### src/rtl/load_store_unit_pkg.sv
// -----------------------------------------------------------------------------
// load_store_unit_pkg
// Shared encodings for the load/store unit and the instruction decoder:
//   - mem_size access-width encodings (also produced by the decoder)
//   - LSU controller state encodings
//   - byte-enable constants for word / half-word lanes
//   - is_misaligned(): alignment rule shared by the lane aligner
// -----------------------------------------------------------------------------
package load_store_unit_pkg;

    typedef enum logic [1:0] {
        MEM_WORD     = 2'b00,
        MEM_HALF     = 2'b01,
        MEM_BYTE     = 2'b10,
        MEM_WORD_ALT = 2'b11   // reserved encoding, handled as a word access
    } mem_size_t;

    typedef enum logic [1:0] {
        ST_IDLE = 2'b00,
        ST_WAIT = 2'b01,
        ST_DONE = 2'b10,
        ST_ERR  = 2'b11
    } lsu_state_t;

    localparam logic [3:0] BE_WORD    = 4'b1111;
    localparam logic [3:0] BE_HALF_LO = 4'b0011;
    localparam logic [3:0] BE_HALF_HI = 4'b1100;
    localparam logic [3:0] BE_BYTE0   = 4'b0001;

    // Bytes can never be misaligned; halves need an even address; words
    // (including the reserved encoding) need a 4-byte aligned address.
    function automatic logic is_misaligned(input logic [1:0] size,
                                           input logic [1:0] offset);
        logic result;
        case (size)
            MEM_BYTE: result = 1'b0;
            MEM_HALF: result = offset[0];
            default:  result = |offset;
        endcase
        return result;
    endfunction

endpackage

### src/rtl/load_store_unit_lane_align.sv
// -----------------------------------------------------------------------------
// lsu_lane_align
// Purely combinational lane logic for the load/store unit.
//   size     in   access width (mem_size_t encoding)
//   offset   in   addr[1:0] of the access
//   st_data  in   store value from rt
//   rdata    in   raw word returned by the data bus
//   misalign out  access violates the natural alignment of its width
//   be       out  little-endian byte enables for the bus
//   wdata    out  store data replicated across every lane it may land in
//   ld_data  out  selected lane(s) of rdata, zero-extended
// -----------------------------------------------------------------------------
module lsu_lane_align
    import load_store_unit_pkg::*;
(
    input  logic [1:0]  size,
    input  logic [1:0]  offset,
    input  logic [31:0] st_data,
    input  logic [31:0] rdata,
    output logic        misalign,
    output logic [3:0]  be,
    output logic [31:0] wdata,
    output logic [31:0] ld_data
);

    // Split the read word into its four byte lanes.
    logic [7:0] lane [4];

    genvar gi;
    generate
        for (gi = 0; gi < 4; gi++) begin : g_lane
            assign lane[gi] = rdata[8*gi +: 8];
        end
    endgenerate

    always_comb begin
        misalign = is_misaligned(size, offset);
        be       = BE_WORD;
        wdata    = st_data;
        ld_data  = rdata;
        case (size)
            MEM_HALF: begin
                be      = offset[1] ? BE_HALF_HI : BE_HALF_LO;
                wdata   = {2{st_data[15:0]}};
                ld_data = offset[1] ? {16'h0000, rdata[31:16]}
                                    : {16'h0000, rdata[15:0]};
            end
            MEM_BYTE: begin
                be      = BE_BYTE0 << offset;
                wdata   = {4{st_data[7:0]}};
                ld_data = {24'h000000, lane[offset]};
            end
            default: begin
                be      = BE_WORD;
                wdata   = st_data;
                ld_data = rdata;
            end
        endcase
    end

endmodule

### src/rtl/load_store_unit.sv
// -----------------------------------------------------------------------------
// load_store_unit
// Multi-cycle load/store controller between the decoder/ALU and a req/ack
// data-memory bus. Holds the pipeline until the access completes, returns
// zero-extended load data, and flags misaligned accesses and bus timeouts.
//   clk, rst_n          core clock / asynchronous active-low reset
//   mem_write, mem_read store / load request (both high = store)
//   mem_size, addr      access width and byte address
//   st_data             store value
//   ld_data             zero-extended load result, valid while in DONE
//   stall               holds PC/pipeline while the access is in flight
//   misalign_err        one-cycle pulse: access rejected for alignment
//   bus_err             one-cycle pulse: no ack within TIMEOUT cycles
//   bus_req/we/addr/be/wdata, bus_rdata, bus_ack   data-memory bus
// -----------------------------------------------------------------------------
module load_store_unit
    import load_store_unit_pkg::*;
#(
    parameter int ADDR_W  = 32,
    parameter int TIMEOUT = 255
) (
    input  logic              clk,
    input  logic              rst_n,
    input  logic              mem_write,
    input  logic              mem_read,
    input  logic [1:0]        mem_size,
    input  logic [ADDR_W-1:0] addr,
    input  logic [31:0]       st_data,
    output logic [31:0]       ld_data,
    output logic              stall,
    output logic              misalign_err,
    output logic              bus_err,
    output logic              bus_req,
    output logic              bus_we,
    output logic [ADDR_W-1:0] bus_addr,
    output logic [3:0]        bus_be,
    output logic [31:0]       bus_wdata,
    input  logic [31:0]       bus_rdata,
    input  logic              bus_ack
);

    // The counter value seen in the last permitted wait cycle.
    localparam logic [7:0] TIMEOUT_LAST = 8'(TIMEOUT - 1);

    lsu_state_t  state_reg;
    logic [7:0]  cnt_reg;
    logic [1:0]  size_reg;
    logic [1:0]  off_reg;

    logic        op;
    logic [1:0]  align_size;
    logic [1:0]  align_off;
    logic        align_misalign;
    logic [3:0]  align_be;
    logic [31:0] align_wdata;
    logic [31:0] align_ld;

    assign op = mem_write | mem_read;

    // Stall drops combinationally in DONE/ERR so the core advances on that
    // edge; gating with rst_n releases the core as soon as reset asserts.
    assign stall = rst_n & op & (state_reg != ST_DONE) & (state_reg != ST_ERR);

    // One aligner serves both phases: live inputs decide launch in IDLE,
    // the captured width/offset steer load extraction while waiting.
    assign align_size = (state_reg == ST_IDLE) ? mem_size   : size_reg;
    assign align_off  = (state_reg == ST_IDLE) ? addr[1:0]  : off_reg;

    lsu_lane_align u_align (
        .size     (align_size),
        .offset   (align_off),
        .st_data  (st_data),
        .rdata    (bus_rdata),
        .misalign (align_misalign),
        .be       (align_be),
        .wdata    (align_wdata),
        .ld_data  (align_ld)
    );

    always_ff @(posedge clk or negedge rst_n) begin
        if (!rst_n) begin
            state_reg    <= ST_IDLE;
            cnt_reg      <= '0;
            size_reg     <= '0;
            off_reg      <= '0;
            ld_data      <= '0;
            misalign_err <= 1'b0;
            bus_err      <= 1'b0;
            bus_req      <= 1'b0;
            bus_we       <= 1'b0;
            bus_addr     <= '0;
            bus_be       <= '0;
            bus_wdata    <= '0;
        end else begin
            case (state_reg)
                ST_IDLE: begin
                    misalign_err <= 1'b0;
                    bus_err      <= 1'b0;
                    ld_data      <= '0;
                    cnt_reg      <= '0;
                    if (op) begin
                        if (align_misalign) begin
                            misalign_err <= 1'b1;
                            state_reg    <= ST_ERR;
                        end else begin
                            bus_req   <= 1'b1;
                            bus_we    <= mem_write;   // store wins if both set
                            bus_addr  <= {addr[ADDR_W-1:2], 2'b00};
                            bus_be    <= align_be;
                            bus_wdata <= align_wdata;
                            size_reg  <= mem_size;
                            off_reg   <= addr[1:0];
                            state_reg <= ST_WAIT;
                        end
                    end
                end

                ST_WAIT: begin
                    // bus_req is always high here, so the ack is qualified.
                    // Checking the ack first lets it win over the timeout.
                    if (bus_ack) begin
                        bus_req   <= 1'b0;
                        bus_we    <= 1'b0;
                        bus_addr  <= '0;
                        bus_be    <= '0;
                        bus_wdata <= '0;
                        ld_data   <= bus_we ? 32'h0 : align_ld;
                        state_reg <= ST_DONE;
                    end else if (cnt_reg == TIMEOUT_LAST) begin
                        bus_req   <= 1'b0;
                        bus_we    <= 1'b0;
                        bus_addr  <= '0;
                        bus_be    <= '0;
                        bus_wdata <= '0;
                        bus_err   <= 1'b1;
                        state_reg <= ST_ERR;
                    end else begin
                        cnt_reg <= cnt_reg + 8'd1;
                    end
                end

                ST_DONE: begin
                    ld_data   <= '0;
                    cnt_reg   <= '0;
                    state_reg <= ST_IDLE;
                end

                ST_ERR: begin
                    misalign_err <= 1'b0;
                    bus_err      <= 1'b0;
                    ld_data      <= '0;
                    cnt_reg      <= '0;
                    state_reg    <= ST_IDLE;
                end

                default: state_reg <= ST_IDLE;
            endcase
        end
    end

endmodule
### config.mk
export PLATFORM = ihp-sg13g2
export DESIGN_NAME = load_store_unit
export DESIGN_NICKNAME = d
export VERILOG_FILES = /design/src/rtl/load_store_unit_pkg.sv /design/src/rtl/load_store_unit_lane_align.sv /design/src/rtl/load_store_unit.sv
export SDC_FILE = /design/constraint.sdc
export NUM_CORES = 1
export LEC_CHECK = 0
export ABC_AREA = 0
export BUFFER_PORTS_ARGS = -buffer_cell sg13g2_buf_2
export CAP_MARGIN = 5
export CORE_MARGIN = 35
export CORE_UTILIZATION = 44
export CTS_CLUSTER_SIZE = 7
export DETAILED_ROUTE_END_ITERATION = 12
export PLACE_DENSITY_LB_ADDON = 0.12
export SYNTH_ARGS = -nofsm -noshare
export SYNTH_HDL_FRONTEND = slang
export SYNTH_SLANG_ARGS = --single-unit
export TNS_END_PERCENT = 10
### constraint.sdc
create_clock -name clk -period 1.35 [get_ports clk]
set_clock_uncertainty 0.05 [all_clocks]
set_input_delay 0.27 -clock clk [delete_from_list [all_inputs] [get_ports clk]]
set_output_delay 0.27 -clock clk [all_outputs]
set_load 0.1 [all_outputs]
; Word level (Yosys, flattened, before mapping)
; Index checks and enable logic that the tools add are counted.
; Widths: inputs -> output; s select.
[totals]
register_bits = 118
elab_cells = 98
output_inout_bits = 105
inputBits = 103
[classes]
bitwise_logic = 6
reduce_logical = 13
n_eq_ne = 15
n_addsub = 1
shifts = 1
muxes = 49
order_cmp = 1
[ops]
columns = cell, n
row1 = $pmux 32 s2, 5
row2 = $mux 32, 8
row3 = $mux 8, 4
row4 = $mux 4, 5
row5 = $bmux 8 s2, 1
row6 = $mux 16, 1
row7 = $ne 2x2->1 const B, 8
row8 = $pmux 4 s2, 2
row9 = $pmux 8 s2, 1
row10 = $mux 2, 6
row11 = $mux 1, 10
row12 = $pmux 1 s2, 5
row13 = $add 8x1->8 const B, 1
row14 = $eq 8x8->1 const B, 1
row15 = $eq 2x2->1 const B, 3
row16 = $pmux 2 s3, 1
row17 = $reduce_and 3->1, 2
row18 = $reduce_bool 2->1, 3
row19 = $reduce_or 2->1, 3
row20 = $eq 2x1->1 const B, 2
row21 = $reduce_and 2->1, 2
row22 = $reduce_and 4->1, 1
row23 = $shl 1x2->4 const A, 1
row24 = $and 1x1->1, 3
row25 = other kinds (7), 7

; Depth between registers and ports, before layout
; Gate-level depths: netlist (run 1).
[depth]
ltp_word = 10
ltp_mapped = 10
depth_no_buf = 5

; By module
; Synthesis (run 1) repeated with hierarchy kept, for this count alone.
[hier_totals]
hier_cells = 667
hier_area_um2 = 10900.2
[modules_own_cells]
columns = module, area_each_um2, cells_each, instances, seq_area_each_um2
row1 = load_store_unit, 8943.1, 470, 1, 5682.7
row2 = lsu_lane_align, 1957.0, 197, 1, 0.0

; Worst setup path before layout (run 1)
; No wires, ideal clock.
[synth_timing]
path_type = reg-to-reg
from = register state_reg[1]
to = register size_reg[0]
path_slack_ns = 0.005
arrival_ns = 1.177
stages_incl_launch_ff = 10
path_cell_list = dfrbpq_1 -> buf_8 -> or2_1 -> buf_8 -> mux2_2 -> a21o_1 -> a21o_1 -> buf_4 -> buf_8 -> mux2_1
[synth_via]
elab_chain_cells = 6
word_cells_on_any_way = 9
cone_classes = 2 x eq/ne / 3 x mux / 1 x bitwise / 3 x reduce/logical
[synth_rtl]
columns = item, line
row1 = from (decl), load_store_unit.sv:45  ; lsu_state_t state_reg;
row2 = from (signal assigned), load_store_unit.sv:82  ; state_reg <= ST_IDLE;
row3 = from (signal assigned), load_store_unit.sv:104  ; state_reg <= ST_ERR;
row4 = from (signal assigned), load_store_unit.sv:113  ; state_reg <= ST_WAIT;
row5 = $logic_not 2->1 *, "load_store_unit.sv:66, load_store_unit.sv:67, load_store_unit.sv:95"
row6 = "$mux 2, on equally long branches", "load_store_unit.sv:66, load_store_unit.sv:67"
row7 = "$eq 2x1->1, or another cell as far along", load_store_unit_pkg.sv:35  ; case (size)
row8 = $pmux 1 s2, load_store_unit_pkg.sv:35
row9 = $not 1->1 (no source line), -
row10 = $reduce_and 3->1 (no source line) *, -
row11 = to (signal assigned), load_store_unit.sv:111  ; size_reg <= mem_size;
row12 = to (decl), load_store_unit.sv:47  ; logic [1:0] size_reg;
; Every way passes the cells marked *; elsewhere a longest branch is shown, timed or not.
; A chain may end at the register's enable or synchronous reset.

; Worst setup path after layout (run 1)
[layout_timing]
from = register cnt_reg[5]
to = register bus_wdata[7]
[layout_via]
elab_chain_cells = 3
[layout_rtl]
columns = item, line
row1 = from (decl), load_store_unit.sv:46  ; logic [7:0] cnt_reg;
row2 = from (signal assigned), load_store_unit.sv:138  ; cnt_reg <= cnt_reg + 8'd1;
row3 = $eq 8x8->1, load_store_unit.sv:129  ; end else if (cnt_reg == TIMEOUT_LAST) begin
row4 = $ne 3x3->1 (no source line), -
row5 = $reduce_and 4->1 (no source line), -
row6 = to (signal assigned), load_store_unit.sv:110  ; bus_wdata <= align_wdata;
row7 = to (decl), load_store_unit.sv:37  ; output logic [31:0] bus_wdata,
; Every way passes these cells.

==> results of run 1 <==
==> power breakdown <==
part           switching, mW  internal, mW  total [mW]
clock network           1.38          3.53        4.91
logic                   5.67          3.08        8.75
registers              0.384          6.28        6.67
total                   7.43          12.9        20.3
==> critical path: cells and delay by family, from the launching register on <==
family / cells / cell delay, ns
AND/OR/NAND/NOR: 3 / 0.38
flip-flops: 1 / 0.18
AO/OA/AOI/OAI: 2 / 0.26
buffers and inverters: 3 / 0.33
==> per-layer routing <==
layer / up-vias / wire (um) / part of all wire, % / track usage [%]
Metal1: 2633 / - / - / -
Metal2: 2282 / 14800 / 51 / 17.7
Metal3: 65 / 13800 / 48 / 13.3
Metal4: 0 / 381 / 1.3 / 0
Metal5: - / 0 / 0 / 0
==> cell usage after synthesis (all sizes together), types with 4 or more instances <==
master,instances,area [sq um]
a22oi,32,347
inv,28,152
mux2,30,546
nand3,10,90.7
nand2b,25,227
o21ai,31,281
nor2,40,294
nor3,6,61.7
and2,9,81.6
nand2,27,196
xnor2,5,72.6
or3,8,102
dfrbpq,116,5680
or2,4,36.3
a21o,50,635
buf,40,492
nor2b,57,517
a21oi,15,142
xor2,6,87.1
==> final cells by class <==
cell class | count | share of cell area [%]
Multi-Input combinational cell | 365 | 26.7
Clock inverter | 12 | 0.450
Clock buffer | 49 | 10.4
Inverter | 28 | 1.05
Sequential cell | 116 | 39.2
Tie cell | 2 | 0.100
Timing Repair Buffer | 319 | 22.1
==> how the worst min path moves through the flow <==
stage,from,to,cells past startpoint
floorplan,cnt_reg[6],cnt_reg[6],2
detailed placement,bus_wdata[8],bus_wdata[8],2
global placement,bus_wdata[27],bus_wdata[27],2
CTS,addr[30],bus_addr[30],2
finish,bus_rdata[13],ld_data[13],3
global route,addr[28],bus_addr[28],2
==> cells by family (layout without fill, tap and decap cells) <==
kind of cell    after synthesis  count (layout)  share of synthesized area (%)
mux                          30              30                           5.37
compound gates              130             130                           14.1
other cells                   1               2                         0.0713
xor+xnor                     11              11                           1.57
flops                       116             116                           55.8
simple gates                194             194                           16.8
buf+inv                      68             408                           6.33
==> stage by stage <==
step	util [%]	setup slack, ns	hold WS (ns)	power, mW
6_report	64.9	0.0276	0.0359	20.3
2_1_floorplan	-	0.00482	0.258	13.0
4_1_cts	64.2	0.00356	0.0117	20.2
3_3_place_gp	57.0	-0.116	0.228	15.1
5_1_grt	64.9	-0.0668	0.0101	21.1
3_5_place_dp	57.1	-0.186	0.232	15.2
==> timing repair <==
action,4_1_cts,5_1_grt
pin swaps,4,5
gates resized for setup,8,21
setup endpoints to repair,39,84
setup buffers,1,8
==> results.toml, run 1 <==
[layout]
diodes = 0
syn_to_final_growth_pct = 42.5
seq_area_sq_um = 5680
fin_nets = 984
design_area_sq_um = 14500
drive_gt1_share_pct = 35.7
final_common_cell = "buf_2"
mostFrequentLayoutCells = "buf_2, dfrbpq_1, buf_1"
largestRegisters = "bus_wdata x32, ld_data x32, bus_addr x30"
fillers = 1133
multi_input_area_sq_um = 3880
stdcell_count = 891

[grt]
grt_pass1_wl_um = 41200
grt_max_degree = 17
antenna_found_initial = 0
grt_pass1_vias = 5447
grt-ovfl-total = 0
grt_use_total_pct = 7.63

[sta]
timing.final.crit_share_pct = 98.0
rsz0062_at_grt = "true"
finalHoldViolCount = 0
max_slew.worst_pin.slew_ns = 0.283
fin_crit_ns = 1.32
max_freq_mhz = 756
finalSetupViolations = 0
slew_headroom_pct = 88.7
tns_ns = 0
slew_viol_final = 0
drv_fanout = 1

[cts]
cts_hold_buffers = 0
cts.clk_slew.worst_paths_ns = 0.02
cts_root_buf = "buf_8"
htree_levels = 5
max-clock-path-buffers = 3
cts_buffers = 49
cts_tree = "built"
cts_sinks = 116
clock_latency_ns = 0.36

[yosys]
synth_seq_area_share_pct = 55.8
syn_inst = 550
synth_cell_types = 34
synth_seq_cells = 116
synth_area_per_cell_sq_um = 18.5
ys_warn_count = 1
netlist_area_sq_um = 10200
dominantRegCellSynth = "dfrbpq_1"

[drt]
drt-initial-drc-count = 228
wirelength_um = 28900
avgRoutedWirePerCell_um = 32.5
ant_nets = 0
route.detailed.drc = 0
drt_pre_antenna_iters = 4
avgViaCountPerCell = 5.59
vias = 4980

[worst_setup_path]
crit_path_start_kind = "flip-flop"
critPathMostFrequentCell = "buf_8"
cp-end-kind = "flip-flop"
endpoint = "bus_wdata[7]"
cpPeakStageDelay_ns = 0.20
reg2regPathDepth = 8
worstPathArrival_ns = 1.52
worstReg2RegEnd = "bus_wdata[7]"
critical_path_required_ns = 1.55
cp_cell_sequence = "nand4_1 > or4_1 > a221oi_1 > buf_2 > buf_8 > buf_8 > nor2b_1 > a21o_1"
crit_type = "reg -> reg"
cpMaxStageDelayCell = "or4_1"
rr_startpoint = "cnt_reg[5]"
rrSetupSlack_ns = 0.03
critPathLaunch = "cnt_reg[5]"
critPathMaxFanout = 8

[die]
die-height_um = 222
die_area_sq_um = 49300
core_area_sq_um = 22400
rows = 39
tap_cells = 0
start_util_pct = 45.5
die_x_um = 222
ios = 208

[power]
p_leak_nw = 611
ir_worst_vdd_uv = 19400
p_per_area_nw_per_um2 = 1400

[hold_path]
hp-class = "in -> reg"

[placement]
placed_area_sq_um = 12800
place.gp.congestion = 0.591
portBuffers = 205
dp.cells = 822
dp_hpwl_um = 23500

[status]
violations = "fanout limit"
status = "finished with violations"

[flow_run]
cap_violations = 0
(Power assumes the default switching activity.)
==> inputs of run 2 (changes only) <==
CELL_PAD_IN_SITES_DETAIL_PLACEMENT = 1   (was default)
CELL_PAD_IN_SITES_GLOBAL_PLACEMENT = 2   (was default)
CORE_ASPECT_RATIO = 0.9   (was default)
CORE_UTILIZATION = 33   (was 44)
clock period = 1.4 ns   (was 1.35 ns; I/O delays follow)
==> results.toml, run 2 (synthesis gave the netlist of run 1 again) <==
[cts]
cts_hold_buffers = 0
cts.clk_slew.worst_paths_ns = 0.02
cts_tree = "built"
htree_levels = 5
max-clock-path-buffers = 3
cts_sinks = 116
cts_buffers = 49
cts_root_buf = "buf_8"
clock_latency_ns = 0.37

[worst_setup_path]
rr_startpoint = "state_reg[1]"
critPathMaxFanout = 7
critPathLaunch = "state_reg[1]"
cp_cell_sequence = "or2_2 > buf_2 > mux2_2 > buf_4 > buf_2 > nor2_1 > or3_1 > o21ai_1"
cpPeakStageDelay_ns = 0.19
endpoint = "bus_wdata[28]"
worstPathArrival_ns = 1.50
crit_path_start_kind = "flip-flop"
critPathMostFrequentCell = "buf_2"
crit_type = "reg -> reg"
critical_path_required_ns = 1.58
cpMaxStageDelayCell = "or2_2"
cp-end-kind = "flip-flop"
rrSetupSlack_ns = 0.07
worstReg2RegEnd = "bus_wdata[28]"
reg2regPathDepth = 8

[sta]
drv_fanout = 1
finalHoldViolCount = 0
tns_ns = 0
finalSetupViolations = 0
max_slew.worst_pin.slew_ns = 0.285
slew_headroom_pct = 88.6
holdWs_ns = 0.0491
timing.final.crit_share_pct = 94.8
fin_crit_ns = 1.33
max_freq_mhz = 754
slew_viol_final = 0
rsz0062_at_grt = "true"

[layout]
stdcell_count = 879
syn_to_final_growth_pct = 41.8
drive_gt1_share_pct = 35.4
final_common_cell = "buf_2"
mostFrequentLayoutCells = "buf_2, dfrbpq_1, nor2b_1"
fin_nets = 972
diodes = 0
design_area_sq_um = 14400
largestRegisters = "bus_wdata x32, ld_data x32, bus_addr x30"

[placement]
portBuffers = 205
dp_hpwl_um = 26100
dp.cells = 814
place.gp.congestion = 0.575
placed_area_sq_um = 12700

[power]
p_leak_nw = 1020
p_per_area_nw_per_um2 = 1370
ir_worst_vdd_uv = 9260
finalPower_mw = 19.8

[die]
die-height_um = 237
core_area_sq_um = 30000
die_area_sq_um = 60400
tap_cells = 0
start_util_pct = 33.9
ios = 208
die_x_um = 255
rows = 43

[hold_path]
hp-class = "in -> reg"

[drt]
avgRoutedWirePerCell_um = 36.2
drt-initial-drc-count = 157
drt_pre_antenna_iters = 4
ant_nets = 0
wirelength_um = 31800
route.detailed.drc = 0
avgViaCountPerCell = 5.69
vias = 4999

[grt]
grt-ovfl-total = 0
grt_pass1_vias = 5708
grt_pass1_wl_um = 45400
use_metal2_pct = 15.6
metal3_usage_pct = 12.1
grt_use_total_pct = 6.83
antenna_found_initial = 0
grtUsagemetal4_pct = 0
top_usage_layer = "Metal2"
grt_max_degree = 17

[status]
status = "finished with violations"
violations = "fanout limit"

[flow_run]
cap_violations = 0
==> run 2: cell count changes in the layout (fill, tap and decap cells not counted), sizes merged <==
cell	previous run	this run
buf	368	356
==> run 2: area by class of cell <==
| cell class | instances | area [sq um] |
|---|---|---|
| clock inverters | 12 | 65.3 |
| inverters | 28 | 152 |
| tie cells | 2 | 14.5 |
| clock buffers | 49 | 1500 |
| multi-input cells | 365 | 3850 |
| repair buffers | 307 | 3170 |
| fillers | 1992 | 15600 |
| flip-flops and latches | 116 | 5680 |
==> run 2: how the worst min path moves through the flow <==
stage,endpoint,depth (start not counted),from
after floorplan,cnt_reg[6],2,cnt_reg[6]
after global placement,bus_wdata[8],2,bus_wdata[8]
after detailed placement,bus_wdata[24],2,bus_wdata[24]
after CTS,bus_addr[14],2,addr[14]
after global routing,bus_addr[18],2,addr[18]
final,bus_addr[28],2,addr[28]
==> run 2: stage by stage <==
step                util, %  setup WS (ns)
floorplan                 -         0.0548
global placement       42.3         0.0161
detailed placement     42.3        -0.0369
CTS                    47.6       0.000990
global route           48.1        -0.0331
finish                 48.1         0.0730
==> run 2: per-layer routing <==
metal / wire [um] / up-vias
Metal3: 15400 / 42
Metal4: 163 / 0
Metal1: - / 2600
Metal2: 16300 / 2357
Metal5: 0 / -
==> run 2: repair_timing <==
item,4_1_cts,5_1_grt
setup buffers,0,4
gates resized for setup,2,14
endpoints found under the setup margin,5,62
pin swaps,0,6
==> run 2: power breakdown <==
group / total [mW] / internal [mW] / switching (mW)
Combinational: 8.56 / 3.03 / 5.53
Sequential: 6.44 / 6.06 / 0.380
Clock: 4.75 / 3.40 / 1.35
Total: 19.8 / 12.5 / 7.25
==> run 2: worst max-delay path, delay by kind of cell, from the launching register on <==
kind,cells,cell delay (ns)
AO/OA/AOI/OAI,1,0.10
buffers and inverters,3,0.33
flip-flops,1,0.17
multiplexers,1,0.18
AND/OR/NAND/NOR,3,0.36
==> inputs of run 3 (changes only) <==
ABC_AREA = 1   (was 0)
CORE_UTILIZATION = 32   (was 33)
==> results.toml, run 3 <==
[power]
ir_worst_vdd_uv = 26600
finalPower_mw = 19.8
p_leak_nw = 1040
p_per_area_nw_per_um2 = 1290

[worst_setup_path]
crit_path_start_kind = "flip-flop"
cp-end-kind = "flip-flop"
rr_startpoint = "state_reg[0]"
worstPathArrival_ns = 1.56
cpMaxStageDelayCell = "dfrbpq_2"
cp_cell_sequence = "nor2_2 > buf_8 > nand2_2 > nand2_2 > nand2_2 > buf_1 > nand2_2 > nand2_2 > buf_2 > buf_2 > nand2_1 > o21ai_1"
critPathMaxFanout = 7
critPathMostFrequentCell = "nand2_2"
cpPeakStageDelay_ns = 0.20
crit_type = "reg -> reg"
critPathLaunch = "state_reg[0]"
critical_path_required_ns = 1.60

[layout]
fillers = 2200
multi_input_area_sq_um = 4020
largestRegisters = "bus_wdata x32, ld_data x32, bus_addr x30"
mostFrequentLayoutCells = "nand2_1, buf_2, dfrbpq_1"
diodes = 0
seq_area_sq_um = 5690
drive_gt1_share_pct = 37.4
fin_nets = 1148
final_common_cell = "nand2_1"
stdcell_count = 1055
syn_to_final_growth_pct = 46.9

[die]
ios = 208
die_area_sq_um = 62900
rows = 44
die_x_um = 261
start_util_pct = 33.1
die-height_um = 241
tap_cells = 0
core_area_sq_um = 31600

[cts]
clock_latency_ns = 0.38
max-clock-path-buffers = 3
cts_root_buf = "buf_8"
cts_sinks = 116
cts.clk_slew.worst_paths_ns = 0.02
htree_levels = 5
cts_tree = "built"
cts_buffers = 49

[placement]
dp_slack_ns = -0.0835
portBuffers = 205
dp_hpwl_um = 28300
dp.cells = 955
place.gp.congestion = 0.560

[grt]
grt_pass1_vias = 6152
grt-ovfl-total = 0
grt_max_degree = 17
grt_pass1_wl_um = 48500
antenna_found_initial = 0
grt_use_total_pct = 7.02

[sta]
fin_crit_ns = 1.37
timing.final.crit_share_pct = 97.5
holdWs_ns = 0.0306
tns_ns = 0
finalHoldViolCount = 0
slew_viol_final = 0
max_freq_mhz = 732
max_slew.worst_pin.slew_ns = 0.263
rsz0062_at_grt = "true"
slew_headroom_pct = 89.5
finalSetupViolations = 0
worst_slack_ns = 0.0346
drv_fanout = 1

[drt]
top_layer_used = "Metal5"
vias = 5647
avgViaCountPerCell = 5.35
wl_metal3_um = 15300
drt_pre_antenna_iters = 4
wirelength_um = 34400
ant_nets = 0
route.detailed.drc = 0
drt-initial-drc-count = 193
drt-metal2-wl_um = 18400
avgRoutedWirePerCell_um = 32.6
dr_wl_metal4_um = 671

[yosys]
synth_seq_cells = 116
netlist_top_cells_area = "dfrbpq_1, nand2_1, o21ai_1"
synth-xor-area-share_pct = 0.139
synthMuxAreaShare_pct = 0
ys_warn_count = 1
netlist_area_sq_um = 10500
syn_inst = 686
synth_seq_area_share_pct = 54.4
synth_top_area_cell = "dfrbpq_1"
synth_comb_area_leader = "simple AND/OR/NAND/NOR gates"
synth_area_per_cell_sq_um = 15.2
synth_cell_types = 28
synth_compound_gate_area_share_pct = 7.53
yosysTopAreaCellShare_pct = 54.4
synth_common_cells = "nand2_1, dfrbpq_1, o21ai_1, inv_1"
synth.most_common_cell = "nand2_1"
synth-simple-area-share_pct = 29.1
dominantRegCellSynth = "dfrbpq_1"

[status]
status = "finished with violations"
violations = "fanout limit"

[flow_run]
cap_violations = 0

[hold_path]
min-delay-start = "addr[21]"
hp-class = "in -> reg"
==> run 3: layer usage <==
metal	up-vias	global-route usage [%]
Metal3	78	11.6
Metal4	4	0.176
Metal1	2966	-
Metal2	2599	16.8
Metal5	-	0
==> run 3: cell type report <==
cell class,count,area share [%]
multi-input cells,478,26.2
tie cells,2,0.0945
repair buffers,340,24.2
flip-flops and latches,116,37.0
clock inverters,12,0.425
inverters,58,2.29
clock buffers,49,9.80
==> run 3: cell families (layout without fill, tap and decap cells) <==
| logic type | count (synthesis) | count (layout) |
|---|---|---|
| other cells | 1 | 2 |
| compound gates | 84 | 84 |
| simple gates | 393 | 393 |
| flops | 116 | 116 |
| xor+xnor | 1 | 1 |
| buf+inv | 91 | 459 |
==> run 3: final timing paths <==
check / depth (start not counted) / end / slack [ns]
worst max-delay path: 12 / size_reg[0] / 0.03
worst min-delay path: 3 / bus_addr[21] / 0.03
worst max register to register: 12 / size_reg[0] / 0.03
worst min register to register: 2 / bus_addr[17] / 0.23
max in group asynchronous: 3 / bus_addr[27] / 0.64
min in group asynchronous: 2 / bus_wdata[19] / 0.25
==> run 3: through the flow <==
| stage | utilization [%] | area, sq um |
|---|---|---|
| after CTS | 45.9 | 14500 |
| after global routing | 48.6 | 15400 |
| final | 48.6 | 15400 |
| after floorplan | - | 10500 |
| after detailed placement | 40.7 | 12900 |
| after global placement | 40.7 | 12900 |
==> run 3: timing repair <==
action / CTS / global route
setup endpoints to repair: 50 / 97
setup buffers: 5 / 25
endpoints found under the hold margin: 1 / 10
pin swaps: 2 / 32
hold buffers: 1 / 10
gates resized for setup: 11 / 85
==> run 3: power by group <==
group,internal (mW),switching (mW)
sequential,5.86,0.343
combinational,3.06,5.82
clock,3.41,1.35
==> run 3: worst max-delay path: cells and delay by family, from the launching register on <==
family	cells	cell delay [ns]
AO/OA/AOI/OAI	1	0.07
buffers and inverters	4	0.43
flip-flops	1	0.20
AND/OR/NAND/NOR	7	0.48
